--- config.mk ---
export PLATFORM = ihp-sg13g2
export DESIGN_NAME = cpu_dia11
export DESIGN_NICKNAME = d
export VERILOG_FILES = /design/src/rtl/cpu_dia11.sv
export SDC_FILE = /design/constraint.sdc
export NUM_CORES = 1
export LEC_CHECK = 0
export CAP_MARGIN = 10
export CORE_AREA = 24 24 112 115
export CTS_CLUSTER_SIZE = 8
export DETAILED_ROUTE_END_ITERATION = 10
export DIE_AREA = 0 0 136 139
export DONT_BUFFER_PORTS = 1
export GPL_ROUTABILITY_DRIVEN = 0
export PLACE_DENSITY = 0.75
export SYNTH_ARGS = -nofsm -noshare
export SYNTH_HDL_FRONTEND = slang
export SYNTH_SLANG_ARGS = --single-unit
--- constraint.sdc ---
create_clock -name clock -period 2.2 [get_ports clock]
set_clock_uncertainty 0.15 [all_clocks]
set_input_delay 0 -clock clock [delete_from_list [all_inputs] [get_ports clock]]
set_output_delay 0 -clock clock [all_outputs]
set_load 0.01 [all_outputs]
--- src/rtl/cpu_dia11.sv ---
// cpu_dia11: 8-bit accumulator CPU, 4-bit PC, 4-bit data address space.
// One instruction every three clocks: FETCH -> DECODE -> EXECUTE.
//
// Optional feature macro: CPU_HALT_INSTR_EN
//   defined   : opcode F enters a HALT state that only reset leaves.
//   undefined : opcode F executes as a NOP and no HALT state exists.
//
// Ports:
//   clock             in   system clock, rising edge
//   reset             in   asynchronous, active-low reset
//   instMemAddrBus    out  instruction ROM address (= PC)
//   instMemDataBus    in   instruction from combinational ROM
//   dataMemAddrBus    out  data memory address (= IR[3:0])
//   dataMemInDataBus  in   data memory read data (combinational)
//   dataMemOutDataBus out  data memory write data (= ACC)
//   mReadFlag         out  data memory read strobe (DECODE/EXECUTE of reads)
//   mWriteFlag        out  data memory write strobe (EXECUTE of STA)
//   accOut            out  accumulator
//   aluOut            out  combinational ALU result
//   opcode            out  IR[7:4]
module cpu_dia11 #(
  parameter logic [3:0] RESET_PC = 4'h0
) (
  input  logic       clock,
  input  logic       reset,
  output logic [3:0] instMemAddrBus,
  input  logic [7:0] instMemDataBus,
  output logic [3:0] dataMemAddrBus,
  input  logic [7:0] dataMemInDataBus,
  output logic [7:0] dataMemOutDataBus,
  output logic       mReadFlag,
  output logic       mWriteFlag,
  output logic [7:0] accOut,
  output logic [7:0] aluOut,
  output logic [3:0] opcode
);

  localparam logic [3:0] OpNop  = 4'h0;
  localparam logic [3:0] OpLda  = 4'h1;
  localparam logic [3:0] OpSta  = 4'h2;
  localparam logic [3:0] OpAdd  = 4'h3;
  localparam logic [3:0] OpSub  = 4'h4;
  localparam logic [3:0] OpAnd  = 4'h5;
  localparam logic [3:0] OpOr   = 4'h6;
  localparam logic [3:0] OpXor  = 4'h7;
  localparam logic [3:0] OpLdi  = 4'h8;
  localparam logic [3:0] OpAddi = 4'h9;
  localparam logic [3:0] OpNot  = 4'hA;
  localparam logic [3:0] OpShl  = 4'hB;
  localparam logic [3:0] OpShr  = 4'hC;
  localparam logic [3:0] OpJmp  = 4'hD;
  localparam logic [3:0] OpJz   = 4'hE;
`ifdef CPU_HALT_INSTR_EN
  localparam logic [3:0] OpHlt  = 4'hF;
`endif

`ifdef CPU_HALT_INSTR_EN
  typedef enum logic [1:0] {StFetch, StDecode, StExecute, StHalt} state_e;
`else
  typedef enum logic [1:0] {StFetch, StDecode, StExecute} state_e;
`endif

  state_e      state_q, state_d;
  logic [3:0]  pc_q, pc_d;
  logic [7:0]  acc_q, acc_d;
  logic [7:0]  ir_q, ir_d;
  logic        rd_q, rd_d;
  logic        wr_q, wr_d;
  logic [7:0]  alu;
  logic [3:0]  op;
  logic [3:0]  arg;

  assign op  = ir_q[7:4];
  assign arg = ir_q[3:0];

  // Opcodes that read data memory: LDA and the memory-operand ALU ops.
  function automatic logic is_read(input logic [3:0] o);
    return (o == OpLda) || ((o >= OpAdd) && (o <= OpXor));
  endfunction

  function automatic logic writes_acc(input logic [3:0] o);
    return (o == OpLda) || ((o >= OpAdd) && (o <= OpShr));
  endfunction

  // Non-ALU opcodes pass ACC through so aluOut is always meaningful.
  always_comb begin
    alu = acc_q;
    case (op)
      OpLda:   alu = dataMemInDataBus;
      OpAdd:   alu = acc_q + dataMemInDataBus;
      OpSub:   alu = acc_q - dataMemInDataBus;
      OpAnd:   alu = acc_q & dataMemInDataBus;
      OpOr:    alu = acc_q | dataMemInDataBus;
      OpXor:   alu = acc_q ^ dataMemInDataBus;
      OpLdi:   alu = {4'b0000, arg};
      OpAddi:  alu = acc_q + {4'b0000, arg};
      OpNot:   alu = ~acc_q;
      OpShl:   alu = {acc_q[6:0], 1'b0};
      OpShr:   alu = {1'b0, acc_q[7:1]};
      default: alu = acc_q;
    endcase
  end

  always_comb begin
    state_d = state_q;
    pc_d    = pc_q;
    acc_d   = acc_q;
    ir_d    = ir_q;
    rd_d    = 1'b0;
    wr_d    = 1'b0;
    case (state_q)
      StFetch: begin
        ir_d    = instMemDataBus;
        // Strobe is registered, so it is decided from the incoming instruction.
        rd_d    = is_read(instMemDataBus[7:4]);
        state_d = StDecode;
      end
      StDecode: begin
        rd_d    = rd_q;
        wr_d    = (op == OpSta);
        state_d = StExecute;
      end
      StExecute: begin
        if (writes_acc(op)) begin
          acc_d = alu;
        end
        if ((op == OpJmp) || ((op == OpJz) && (acc_q == 8'h00))) begin
          pc_d = arg;
        end else begin
          pc_d = pc_q + 4'd1;
        end
        state_d = StFetch;
`ifdef CPU_HALT_INSTR_EN
        // HLT freezes PC at its own address.
        if (op == OpHlt) begin
          pc_d    = pc_q;
          state_d = StHalt;
        end
`endif
      end
`ifdef CPU_HALT_INSTR_EN
      StHalt: state_d = StHalt;
`endif
      default: state_d = StFetch;
    endcase
  end

  always_ff @(posedge clock or negedge reset) begin
    if (!reset) begin
      state_q <= StFetch;
      pc_q    <= RESET_PC;
      acc_q   <= 8'h00;
      ir_q    <= 8'h00;
      rd_q    <= 1'b0;
      wr_q    <= 1'b0;
    end else begin
      state_q <= state_d;
      pc_q    <= pc_d;
      acc_q   <= acc_d;
      ir_q    <= ir_d;
      rd_q    <= rd_d;
      wr_q    <= wr_d;
    end
  end

  assign instMemAddrBus    = pc_q;
  assign dataMemAddrBus    = arg;
  assign dataMemOutDataBus = acc_q;
  assign mReadFlag         = rd_q;
  assign mWriteFlag        = wr_q;
  assign accOut            = acc_q;
  assign aluOut            = alu;
  assign opcode            = op;

endmodule

==> metrics.md, run 1 <==
| Metric | Value |
|---|---|
| Final Cycle Share | 100% |
| Critical path data arrival time | 2.05 ns |
| DP Cell Count | 386 |
| Final non-filler cell total | 425 |
| CTS tree | built |
| # rows | 23 |
| Die H | around 140 µm |
| WL final | 11,800 µm |
| Final count of hold timing violations | 0 |
| DIE WIDTH | 136 µm |
| Crit Reg-Reg Startpoint | ir_q[4]$_DFFE_PN0P_ |
| DP Area | 4580 µm² |
| Detailed Route Iter0 Violations | 320 |
| Starting Density | 58.4% |
| Global route overflow | 0 |
| Hold WC Path Type | in2reg |
| Crit path required time | 2.05 ns |
| Post-route DRC violation count | 0 |
| Tap cell count | 0 |
| NetSw | 0.611 mW |
| Static Leakage | approximately 180 nW |
| Mean Syn Cell Area | 12.1 µm² |
| Synthesized instance count | 369 |
| Max-Cap Viols | 0 |
| Violated checks | setup timing |
| P&R area growth vs syn | 13.9% |
| Cell internal pwr | 1.07 mW |
| Critical path class | reg2out |
| Cells on worst reg2reg path | 13 |
| Reg clk slew, reported paths | ~0.050 ns |
| Seq pwr share | 47.9% |
| Vias in the first global route | 2,717 |
| Post-synthesis cell type count | 33 |
| Post-route cell area | 5080 µm² |
| Boundary Pins | 56 |
| Final design utilization | 66.5% |
| Port Buf Inserts | 0 |
| Core area | 7640 µm² |
| Rel. slew slack | 85.9% |
| Post-route setup slack | -0.00488 ns |
| Hold Slack | 0.0308 ns |
| Synthesis-stage register bit count | 24 |
| Fmax achieved | approximately 0.45 GHz |
| Pins over their fanout limit | 0 |
| Syn Nets | 387 |
| RSZ-0062 raised after global routing | yes |
| Layout cell share with drive strength beyond 1 | 8.00% |
| Total power | ~1.7 mW |
| Total Nets Final | 445 |
| Max VDD drop | 2.59 mV |
| First-pass GRT wire length | 17,400 µm |
| Clock Root Buffer | buf_4 |
| Cell Area, Synth | between 4000 and 5000 µm² |
| Worst skew pair latency | roughly 0.2 ns |
| Pin count of the biggest net entering global routing | 25 |
| Worst-margin pin slew | 0.353 ns |
| ANT nets after route | 0 |
| # diodes | 0 |
| Clock power frac | 10.9% |
| Switching Fraction | between 30% and 40% |
| Final Critical Period | roughly 2.2 ns |
| Final Max Slew Viols | 0 |
| Status | finished with violations |
| DIE AREA | 18,900 µm² |
| Power density cells | 331 nW/µm² |
| Synth Warn # | 1 |
| Worst hold stages | 5 |
| Wire per inst | between 20 and 30 µm |
| Via count | a little under 3,000 |
| Max FO, Critical Path | 5 |
| Num CTS Buffers | 5 |
| Setup crit start | ir_q[4]$_DFFE_PN0P_ |
| Post-DP HPWL | between 8000 and 9000 µm |
| Initial antenna violation count | 0 |
| HP Start | dataMemInDataBus[5] |
| Via/cell ratio | between 7 and 8 |
| Max clock buf depth | 2 |
| Sinks on Clock Net | 24 |
| Drt pass-1 iters | 4 |
| Sequential area share after synthesis | 26.3% |
| Combinational Power Share | 41.2% |
| Setup crit start kind | register |
| Total track usage | ~8.0% |
| Final setup fails | 1 |
| CP endpoint kind | primary output |
| Htree depth | 2 |
==> critical path, stage by stage (launching register included) <==
cell and delay [ns]:
dfrbpq_1 0.24, buf_1 0.19, mux2_1 0.17, nand3_1 0.10, a221oi_1 0.16, buf_2 0.13, nand2_2 0.09, and3_1 0.11
a21o_1 0.14, or3_1 0.17, xnor2_1 0.11, o21ai_1 0.13, buf_2 0.12
==> cell usage after synthesis <==
cell,instances,share of area [%]
buf_2,1,0.20
a21oi_1,25,5.1
dfrbpq_1,24,26
nand3_1,14,2.8
a221oi_1,11,3.6
nand2_1,37,6.0
or3_1,2,0.57
and3_1,5,1.4
xor2_1,2,0.65
nor2_1,37,6.0
a22oi_1,12,2.9
or4_1,2,0.65
nor4_2,1,0.49
inv_1,18,2.2
nor2_2,1,0.24
nand2b_1,9,1.8
o21ai_1,58,12
buf_1,29,4.7
a21o_1,8,2.3
nor2b_2,2,0.57
nor3_1,14,2.8
nor4_1,6,1.5
nand2_2,2,0.49
xnor2_1,8,2.6
nand3b_1,1,0.28
mux2_1,14,5.7
buf_8,1,0.53
and4_1,2,0.65
nand4_1,5,1.2
or2_1,5,1.0
nor2b_1,7,1.4
nor3_2,1,0.37
and2_1,5,1.0
==> sequential cells by signal, indices dropped and copies added, names as in the netlist <==
signal / count
mReadFlag: 1
state_q: 2
instMemAddrBus: 4
accOut: 8
mWriteFlag: 1
ir_q: 8
==> final timing paths <==
check,endpoint,slack [ns]
worst max register to register,accOut[6]$_DFFE_PN0P_,0.02
worst max-delay path,aluOut[6],-0.005
worst min-delay path,accOut[5]$_DFFE_PN0P_,0.03
worst min register to register,mReadFlag$_DFFE_PN0N_,0.17
max in group asynchronous,state_q[1]$_DFF_PN0_,0.82
min in group asynchronous,accOut[6]$_DFFE_PN0P_,0.18
==> kinds of logic (layout without fill, tap and decap cells) <==
family | count (synthesis) | after routing | share of synthesized area [%]
muxes | 14 | 14 | 5.69
buffers and inverters | 49 | 105 | 7.64
xor gates and xnor gates | 10 | 10 | 3.25
and+or+nand+nor | 158 | 158 | 31.4
DFF | 24 | 24 | 26.3
AOI/OAI and AO/OA | 114 | 114 | 25.6
==> stage by stage <==
step / TNS, ns / setup WS, ns
2_1_floorplan: 0 / 0.148
3_3_place_gp: 0 / 0.0230
3_5_place_dp: -0.0438 / -0.0328
4_1_cts: 0 / 0.00514
5_1_grt: -0.314 / -0.108
6_report: -0.00488 / -0.00488
==> power groups by stage <==
stage / clock [mW] / sequential, mW / combinational, mW
2_1_floorplan: 0 / 0.771 / 0.498
3_3_place_gp: 0 / 0.813 / 0.611
3_5_place_dp: 0 / 0.816 / 0.620
4_1_cts: 0.192 / 0.809 / 0.659
5_1_grt: 0.204 / 0.823 / 0.766
6_report: 0.184 / 0.805 / 0.692
==> cell type report <==
type / count / area [µm²]
repair buffers: 82 / 738
inverters: 18 / 98.0
flip-flops and latches: 24 / 1180
multi-input cells: 296 / 2990
fillers: 415 / 2550
clock buffers: 5 / 72.6
==> layer usage <==
metal   routed length, µm  share of wire [%]  track usage [%]
Metal5                 63               0.54                0
Metal3               4920                 42             12.7
Metal2               5730                 49             20.0
Metal4               1060                9.0            0.167
==> cells in the final DEF, fill, tap and decap left out, types with 7 or more instances in the layout <==
cell	instances
nor3_1	13
a22oi_1	12
nand3_1	14
mux2_1	13
dlygate4sd3_1	10
nor2_1	36
a21oi_1	24
nand2_1	35
dfrbpq_1	22
nand2b_1	8
buf_1	62
o21ai_1	58
xnor2_1	8
a221oi_1	11
a21o_1	8
buf_2	7
inv_1	18
==> timing repair <==
| action | CTS | global route |
|---|---|---|
| pin swaps | 5 | 13 |
| setup buffers | 5 | 16 |
| gates cloned | 0 | 0 |
| hold buffers | 10 | 0 |
| endpoints found under the hold margin | 34 | 0 |
| endpoints found under the setup margin | 5 | 6 |
| gates resized for setup | 8 | 10 |
Note: power is estimated with default switching activity, not from simulation.
==> inputs of run 2 (changes only) <==
- CORE_AREA: 24 24 112 115 -> 20 20 108 111
- DIE_AREA: 0 0 136 139 -> 0 0 128 131
==> metrics.md, run 2 (synthesized netlist as in run 1, its figures left out) <==
| Metric | Value |
|---|---|
| Post-route DRC violation count | 0 |
| Setup crit start kind | register |
| Final Critical Period | 2.23 ns |
| Layout filler cell count | 393 |
| Wire per inst | 27.4 µm |
| CP endpoint kind | primary output |
| HP Start | dataMemInDataBus[5] |
| Max-Cap Viols | 0 |
| Violated checks | setup timing |
| Pin count of the biggest net entering global routing | 25 |
| Reg clk slew, reported paths | 0.05 ns |
| Detailed Route Iter0 Violations | 219 |
| Status | finished with violations |
| Crit-path max cell delay | about 0.23 ns |
| Tap cell count | 0 |
| Worst hold stages | 5 |
| Final Cycle Share | 101% |
| Rel. slew slack | 86.0% |
| Vias in the first global route | 2,664 |
| Metal2 WL | 5520 µm |
| Layout cell share with drive strength beyond 1 | 8.57% |
| Multi-input logic area | 2990 µm² |
| R2R Path End | accOut[6]$_DFFE_PN0P_ |
| FF-to-FF setup slack | 0 ns |
| Dpl ws | -0.0284 ns |
| Crit Reg-Reg Startpoint | ir_q[7]$_DFFE_PN0P_ |
| Final non-filler cell total | 420 |
| Fmax achieved | roughly 0.45 GHz |
| CP Buf/Inv Count | 3 |
| WL final | 11,500 µm |
| RSZ-0062 raised after global routing | yes |
| P&R area growth vs syn | 12.7% |
| Final count of hold timing violations | 0 |
| ANT nets after route | 0 |
| Crit path required time | 2.05 ns |
| Drt pass-1 iters | 5 |
| Via/cell ratio | 6.95 |
| DIE AREA | ~17,000 µm² |
| Metal3 WL post-DR | approximately 5000 µm |
| First-pass GRT wire length | around 17,000 µm |
| Hold WC Path Type | in2reg |
| Critical path data arrival time | 2.08 ns |
| Critical-path cell list | buf_8, nor2b_2, nand3_1, a221oi_1, nor3_2, o21ai_1, o21ai_1, buf_1, a21o_1, or3_1, xnor2_1, o21ai_1, buf_2 |
| Crit-path most repeated cell | o21ai_1 |
| Crit path max-delay cell type | a221oi_1 |
| Port Buf Inserts | 0 |
| Sinks on Clock Net | 24 |
| Htree depth | 2 |
| CP top delay family | compound AO/OA/AOI/OAI gates |
| Total track usage | 9.08% |
| Max clock buf depth | 2 |
| Critical path class | reg2out |
| Core area | 7640 µm² |
| Total power | 1.69 mW |
| Pins over their fanout limit | 0 |
| Post-DP HPWL | 8560 µm |
| Initial antenna violation count | 0 |
| CTS tree | built |
| Metal4 WL | 1030 µm |
| Sequential Area | roughly 1200 µm² |
| Most common cell after layout, fill and taps aside | o21ai_1 |
| Static Leakage | 191 nW |
| # rows | 23 |
| Boundary Pins | between 50 and 60 |
| Max FO, Critical Path | 6 |
| Die H | 131 µm |
| Total Nets Final | 440 |
| Worst skew pair latency | approximately 0.19 ns |
| # diodes | 0 |
| Commonest non-fill, non-tap cells in the layout | 58 x o21ai_1, 57 x buf_1, 35 x nor2_1, 35 x nand2_1, 23 x a21oi_1 |
| Max VDD drop | between 2 and 2.5 mV |
| Worst Hold Path EP | accOut[5]$_DFFE_PN0P_ |
| Final Max Slew Viols | 0 |
| Cells on worst reg2reg path | 14 |
| Clock Root Buffer | buf_4 |
| Worst-margin pin slew | 0.352 ns |
| Final setup fails | 2 |
| Via count | approximately 3,000 |
| Global route overflow | 0 |
| DIE WIDTH | 128 µm |
| DP Cell Count | 382 |
| Power density cells | 336 nW/µm² |
| Final design utilization | 65.9% |
| Num CTS Buffers | 5 |
| Starting Density | 58.4% |
| Post-route setup slack | -0.0265 ns |
## run 2: changes by cell type in the layout (fill, tap and decap cells not counted), sizes merged
| cell | before | now |
|---|---|---|
| buf | 77 | 72 |
## run 2: layout make-up
| type | count | share of cell area, % |
|---|---|---|
| repair buffers | 77 | 13.7 |
| inverters | 18 | 1.95 |
| flip-flops and latches | 24 | 23.5 |
| multi-input cells | 296 | 59.5 |
| clock buffers | 5 | 1.44 |
## run 2: power breakdown
part | switching, mW | internal, mW | total [mW]
combinational | 0.396 | 0.284 | 0.681
clock | 0.106 | 0.0842 | 0.191
sequential | 0.114 | 0.703 | 0.817
## run 2: worst max path at each step
stage | from | endpoint | depth (start not counted) | slack [ns]
6_report | ir_q[7]$_DFFE_PN0P_ | aluOut[6] | 13 | -0.03
5_1_grt | ir_q[4]$_DFFE_PN0P_ | aluOut[3] | 14 | -0.12
4_1_cts | ir_q[7]$_DFFE_PN0P_ | aluOut[3] | 15 | 0.003
3_5_place_dp | ir_q[7]$_DFFE_PN0P_ | accOut[6]$_DFFE_PN0P_ | 13 | -0.03
3_3_place_gp | ir_q[6]$_DFFE_PN0P_ | accOut[7]$_DFFE_PN0P_ | 11 | 0.1
2_1_floorplan | ir_q[4]$_DFFE_PN0P_ | accOut[6]$_DFFE_PN0P_ | 12 | 0.15
## run 2: metal layers
layer	global-route usage [%]	vias to the layer above	share of wire, %
Metal5	0	-	0.069
Metal4	0.683	2	9.0
Metal3	14.0	169	43
Metal2	22.6	1323	48
Metal1	-	1423	-
## run 2: metrics by stage
stage,hold slack [ns],instance area (µm²),TNS [ns]
2_1_floorplan,-0.0544,4460,0
3_3_place_gp,-0.0510,4550,0
3_5_place_dp,-0.0481,4550,-0.0284
4_1_cts,0.000302,4880,0
5_1_grt,0.0427,5030,-0.488
6_report,0.0243,5030,-0.0273
## run 2: tightest hold or removal path, cell delays in order
cell,delay (ns)
nand3_1,0.06
o21ai_1,0.05
a21oi_1,0.06
or2_1,0.11
nand4_1,0.04
## run 2: repair_timing
action / in CTS / in global routing
setup buffers: 9 / 11
endpoints found under the hold margin: 34 / 0
pin swaps: 4 / 14
setup endpoints to repair: 4 / 8
hold buffers: 10 / 0
cloned: 0 / 0
resized for setup: 9 / 13
==> inputs of run 3 (changes only) <==
- REMOVE_ABC_BUFFERS: default -> 1
==> metrics.md, run 3 (synthesized netlist as in run 1, its figures left out) <==
| Metric | Value |
|---|---|
| Hold WC Path Type | in2reg |
| Commonest non-fill, non-tap cells in the layout | 58 x o21ai_1, 58 x buf_1, 37 x nor2_1, 35 x nand2_1, 25 x a21oi_1 |
| Final count of hold timing violations | 0 |
| Cells on worst reg2reg path | 13 |
| DP Area | roughly 4600 µm² |
| FF-to-FF setup slack | approximately 0.050 ns |
| Max FO, Critical Path | 6 |
| Post-route DRC violation count | 0 |
| R2R Path End | accOut[6]$_DFFE_PN0P_ |
| DIE AREA | 16,800 µm² |
| WL final | 11,700 µm |
| Max VDD drop | 4.25 mV |
| Htree depth | 2 |
| Post-DP HPWL | just under 9000 µm |
| Seq pwr share | 48.3% |
| Tap cell count | 0 |
| Worst skew pair latency | about 0.2 ns |
| Final design utilization | around 65% |
| # diodes | 0 |
| DIE WIDTH | 128 µm |
| Total power | about 1.7 mW |
| Critical path class | reg2out |
| Boundary Pins | 56 |
| Combinational Power Share | 40.6% |
| Critical path data arrival time | 2.01 ns |
| Drt pass-1 iters | 5 |
| Clock Root Buffer | buf_4 |
| Reg clk slew, reported paths | 0.05 ns |
| Crit Reg-Reg Startpoint | ir_q[6]$_DFFE_PN0P_ |
| Via/cell ratio | roughly 7 |
| First-pass GRT wire length | 17,600 µm |
| HP Start | dataMemInDataBus[5] |
| Worst hold stages | 5 |
| Die H | 131 µm |
| # rows | 23 |
| Max clock buf depth | 2 |
| Via count | 2,924 |
| Sinks on Clock Net | 24 |
| Rel. slew slack | 85.8% |
| Final Critical Period | roughly 2.2 ns |
| RSZ-0062 raised after global routing | yes |
| Setup crit start kind | register |
| Worst-margin pin slew | between 0.3 and 0.4 ns |
| Starting Density | 58.4% |
| Global route overflow | 0 |
| Wire per inst | 28.0 µm |
| Final Cycle Share | 98.2% |
| Pin count of the biggest net entering global routing | 25 |
| Port Buf Inserts | 0 |
| DP Cell Count | 384 |
| Dpl ws | around 0.089 ns |
| CP endpoint kind | primary output |
| Post-route setup slack | roughly 0.04 ns |
| Pins over their fanout limit | 0 |
| Total Nets Final | 438 |
| Num CTS Buffers | 5 |
| Layout cell share with drive strength beyond 1 | 5.98% |
| Switching Fraction | 36.7% |
| Crit path max-delay cell type | nor2_1 |
| ANT nets after route | 0 |
| Vias in the first global route | 2,641 |
| Status | finished, final reports clean |
| Critical-path cell list | buf_1, nand2b_1, nor2_1, nor2_1, mux2_1, nand2b_1, and3_1, a21o_1, or3_1, xnor2_1, o21ai_1, buf_2 |
| Final setup fails | 0 |
| Static Leakage | 188 nW |
| Crit-path max cell delay | 0.21 ns |
| Initial antenna violation count | 0 |
| Power density cells | 334 nW/µm² |
| Clock power frac | 11.1% |
| NetSw | roughly 0.6 mW |
| Max-Cap Viols | 0 |
| Core area | ~7600 µm² |
| Fmax achieved | 0.463 GHz |
| Final non-filler cell total | 418 |
| P&R area growth vs syn | 11.4% |
| Detailed Route Iter0 Violations | around 330 |
| Crit path required time | approximately 2.1 ns |
| Total track usage | 9.27% |
| Post-route cell area | just under 5000 µm² |
| Cell internal pwr | 1.05 mW |
| CTS tree | built |
| Final Max Slew Viols | 0 |
| Worst Hold Path EP | accOut[5]$_DFFE_PN0P_ |
[run 3: cell types whose count changed in the layout (fill, tap and decap cells not counted), sizes merged]
cell	before	now
buf	72	69
dlygate4sd3	10	11
[run 3: power groups by stage]
stage / registers (mW) / logic (mW) / clock network, mW
6_report: 0.802 / 0.675 / 0.184
5_1_grt: 0.815 / 0.742 / 0.205
4_1_cts: 0.802 / 0.644 / 0.187
3_5_place_dp: 0.809 / 0.621 / 0
3_3_place_gp: 0.806 / 0.613 / 0
2_1_floorplan: 0.847 / 0.376 / 0
[run 3: metrics by stage]
| stage | hold slack [ns] | TNS, ns |
|---|---|---|
| detailed placement | -0.0440 | 0 |
| floorplan | -0.0544 | -0.281 |
| finish | 0.0474 | 0 |
| global placement | -0.0522 | 0 |
| CTS | 0.000215 | 0 |
| global route | 0.0642 | -0.320 |
[run 3: per-layer routing]
metal	global-route usage [%]	vias to the layer above	share of wire, %	wire, µm
Metal1	-	1426	-	-
Metal2	22.6	1329	46	5430
Metal3	14.9	159	45	5280
Metal4	0.355	10	8.0	932
Metal5	0	-	0.53	62
[run 3: cell type report]
type | instances | area (µm²)
fill | 414 | 2670
timing repair buffer | 75 | 655
sequential | 24 | 1180
clock buffer | 5 | 72.6
multi-input combinational | 296 | 2960
inverter | 18 | 98.0
[run 3: worst max-delay path: cells and delay by family (launching register included)]
kind / cells / cell delay [ns]
xor gates and xnor gates: 1 / 0.10
AOI/OAI and AO/OA: 2 / 0.24
muxes: 1 / 0.19
buffers and inverters: 2 / 0.24
and+or+nand+nor: 6 / 0.84
DFF: 1 / 0.20
[run 3: repair_timing]
item / CTS / global route
hold buffers: 11 / 0
endpoints found under the setup margin: 1 / 8
pin swaps: 2 / 9
setup buffers: 3 / 12
resized for setup: 2 / 6
hold endpoints to repair: 34 / 0
[run 3: worst max path at each step]
stage | startpoint | endpoint | slack [ns] | depth (start not counted)
finish | ir_q[6]$_DFFE_PN0P_ | aluOut[6] | 0.04 | 12
global placement | ir_q[4]$_DFFE_PN0P_ | accOut[5]$_DFFE_PN0P_ | 0.13 | 11
floorplan | ir_q[6]$_DFFE_PN0P_ | accOut[6]$_DFFE_PN0P_ | -0.13 | 11
detailed placement | ir_q[7]$_DFFE_PN0P_ | accOut[5]$_DFFE_PN0P_ | 0.09 | 11
global route | ir_q[6]$_DFFE_PN0P_ | aluOut[6] | -0.09 | 12
CTS | ir_q[6]$_DFFE_PN0P_ | aluOut[5] | 0.009 | 11
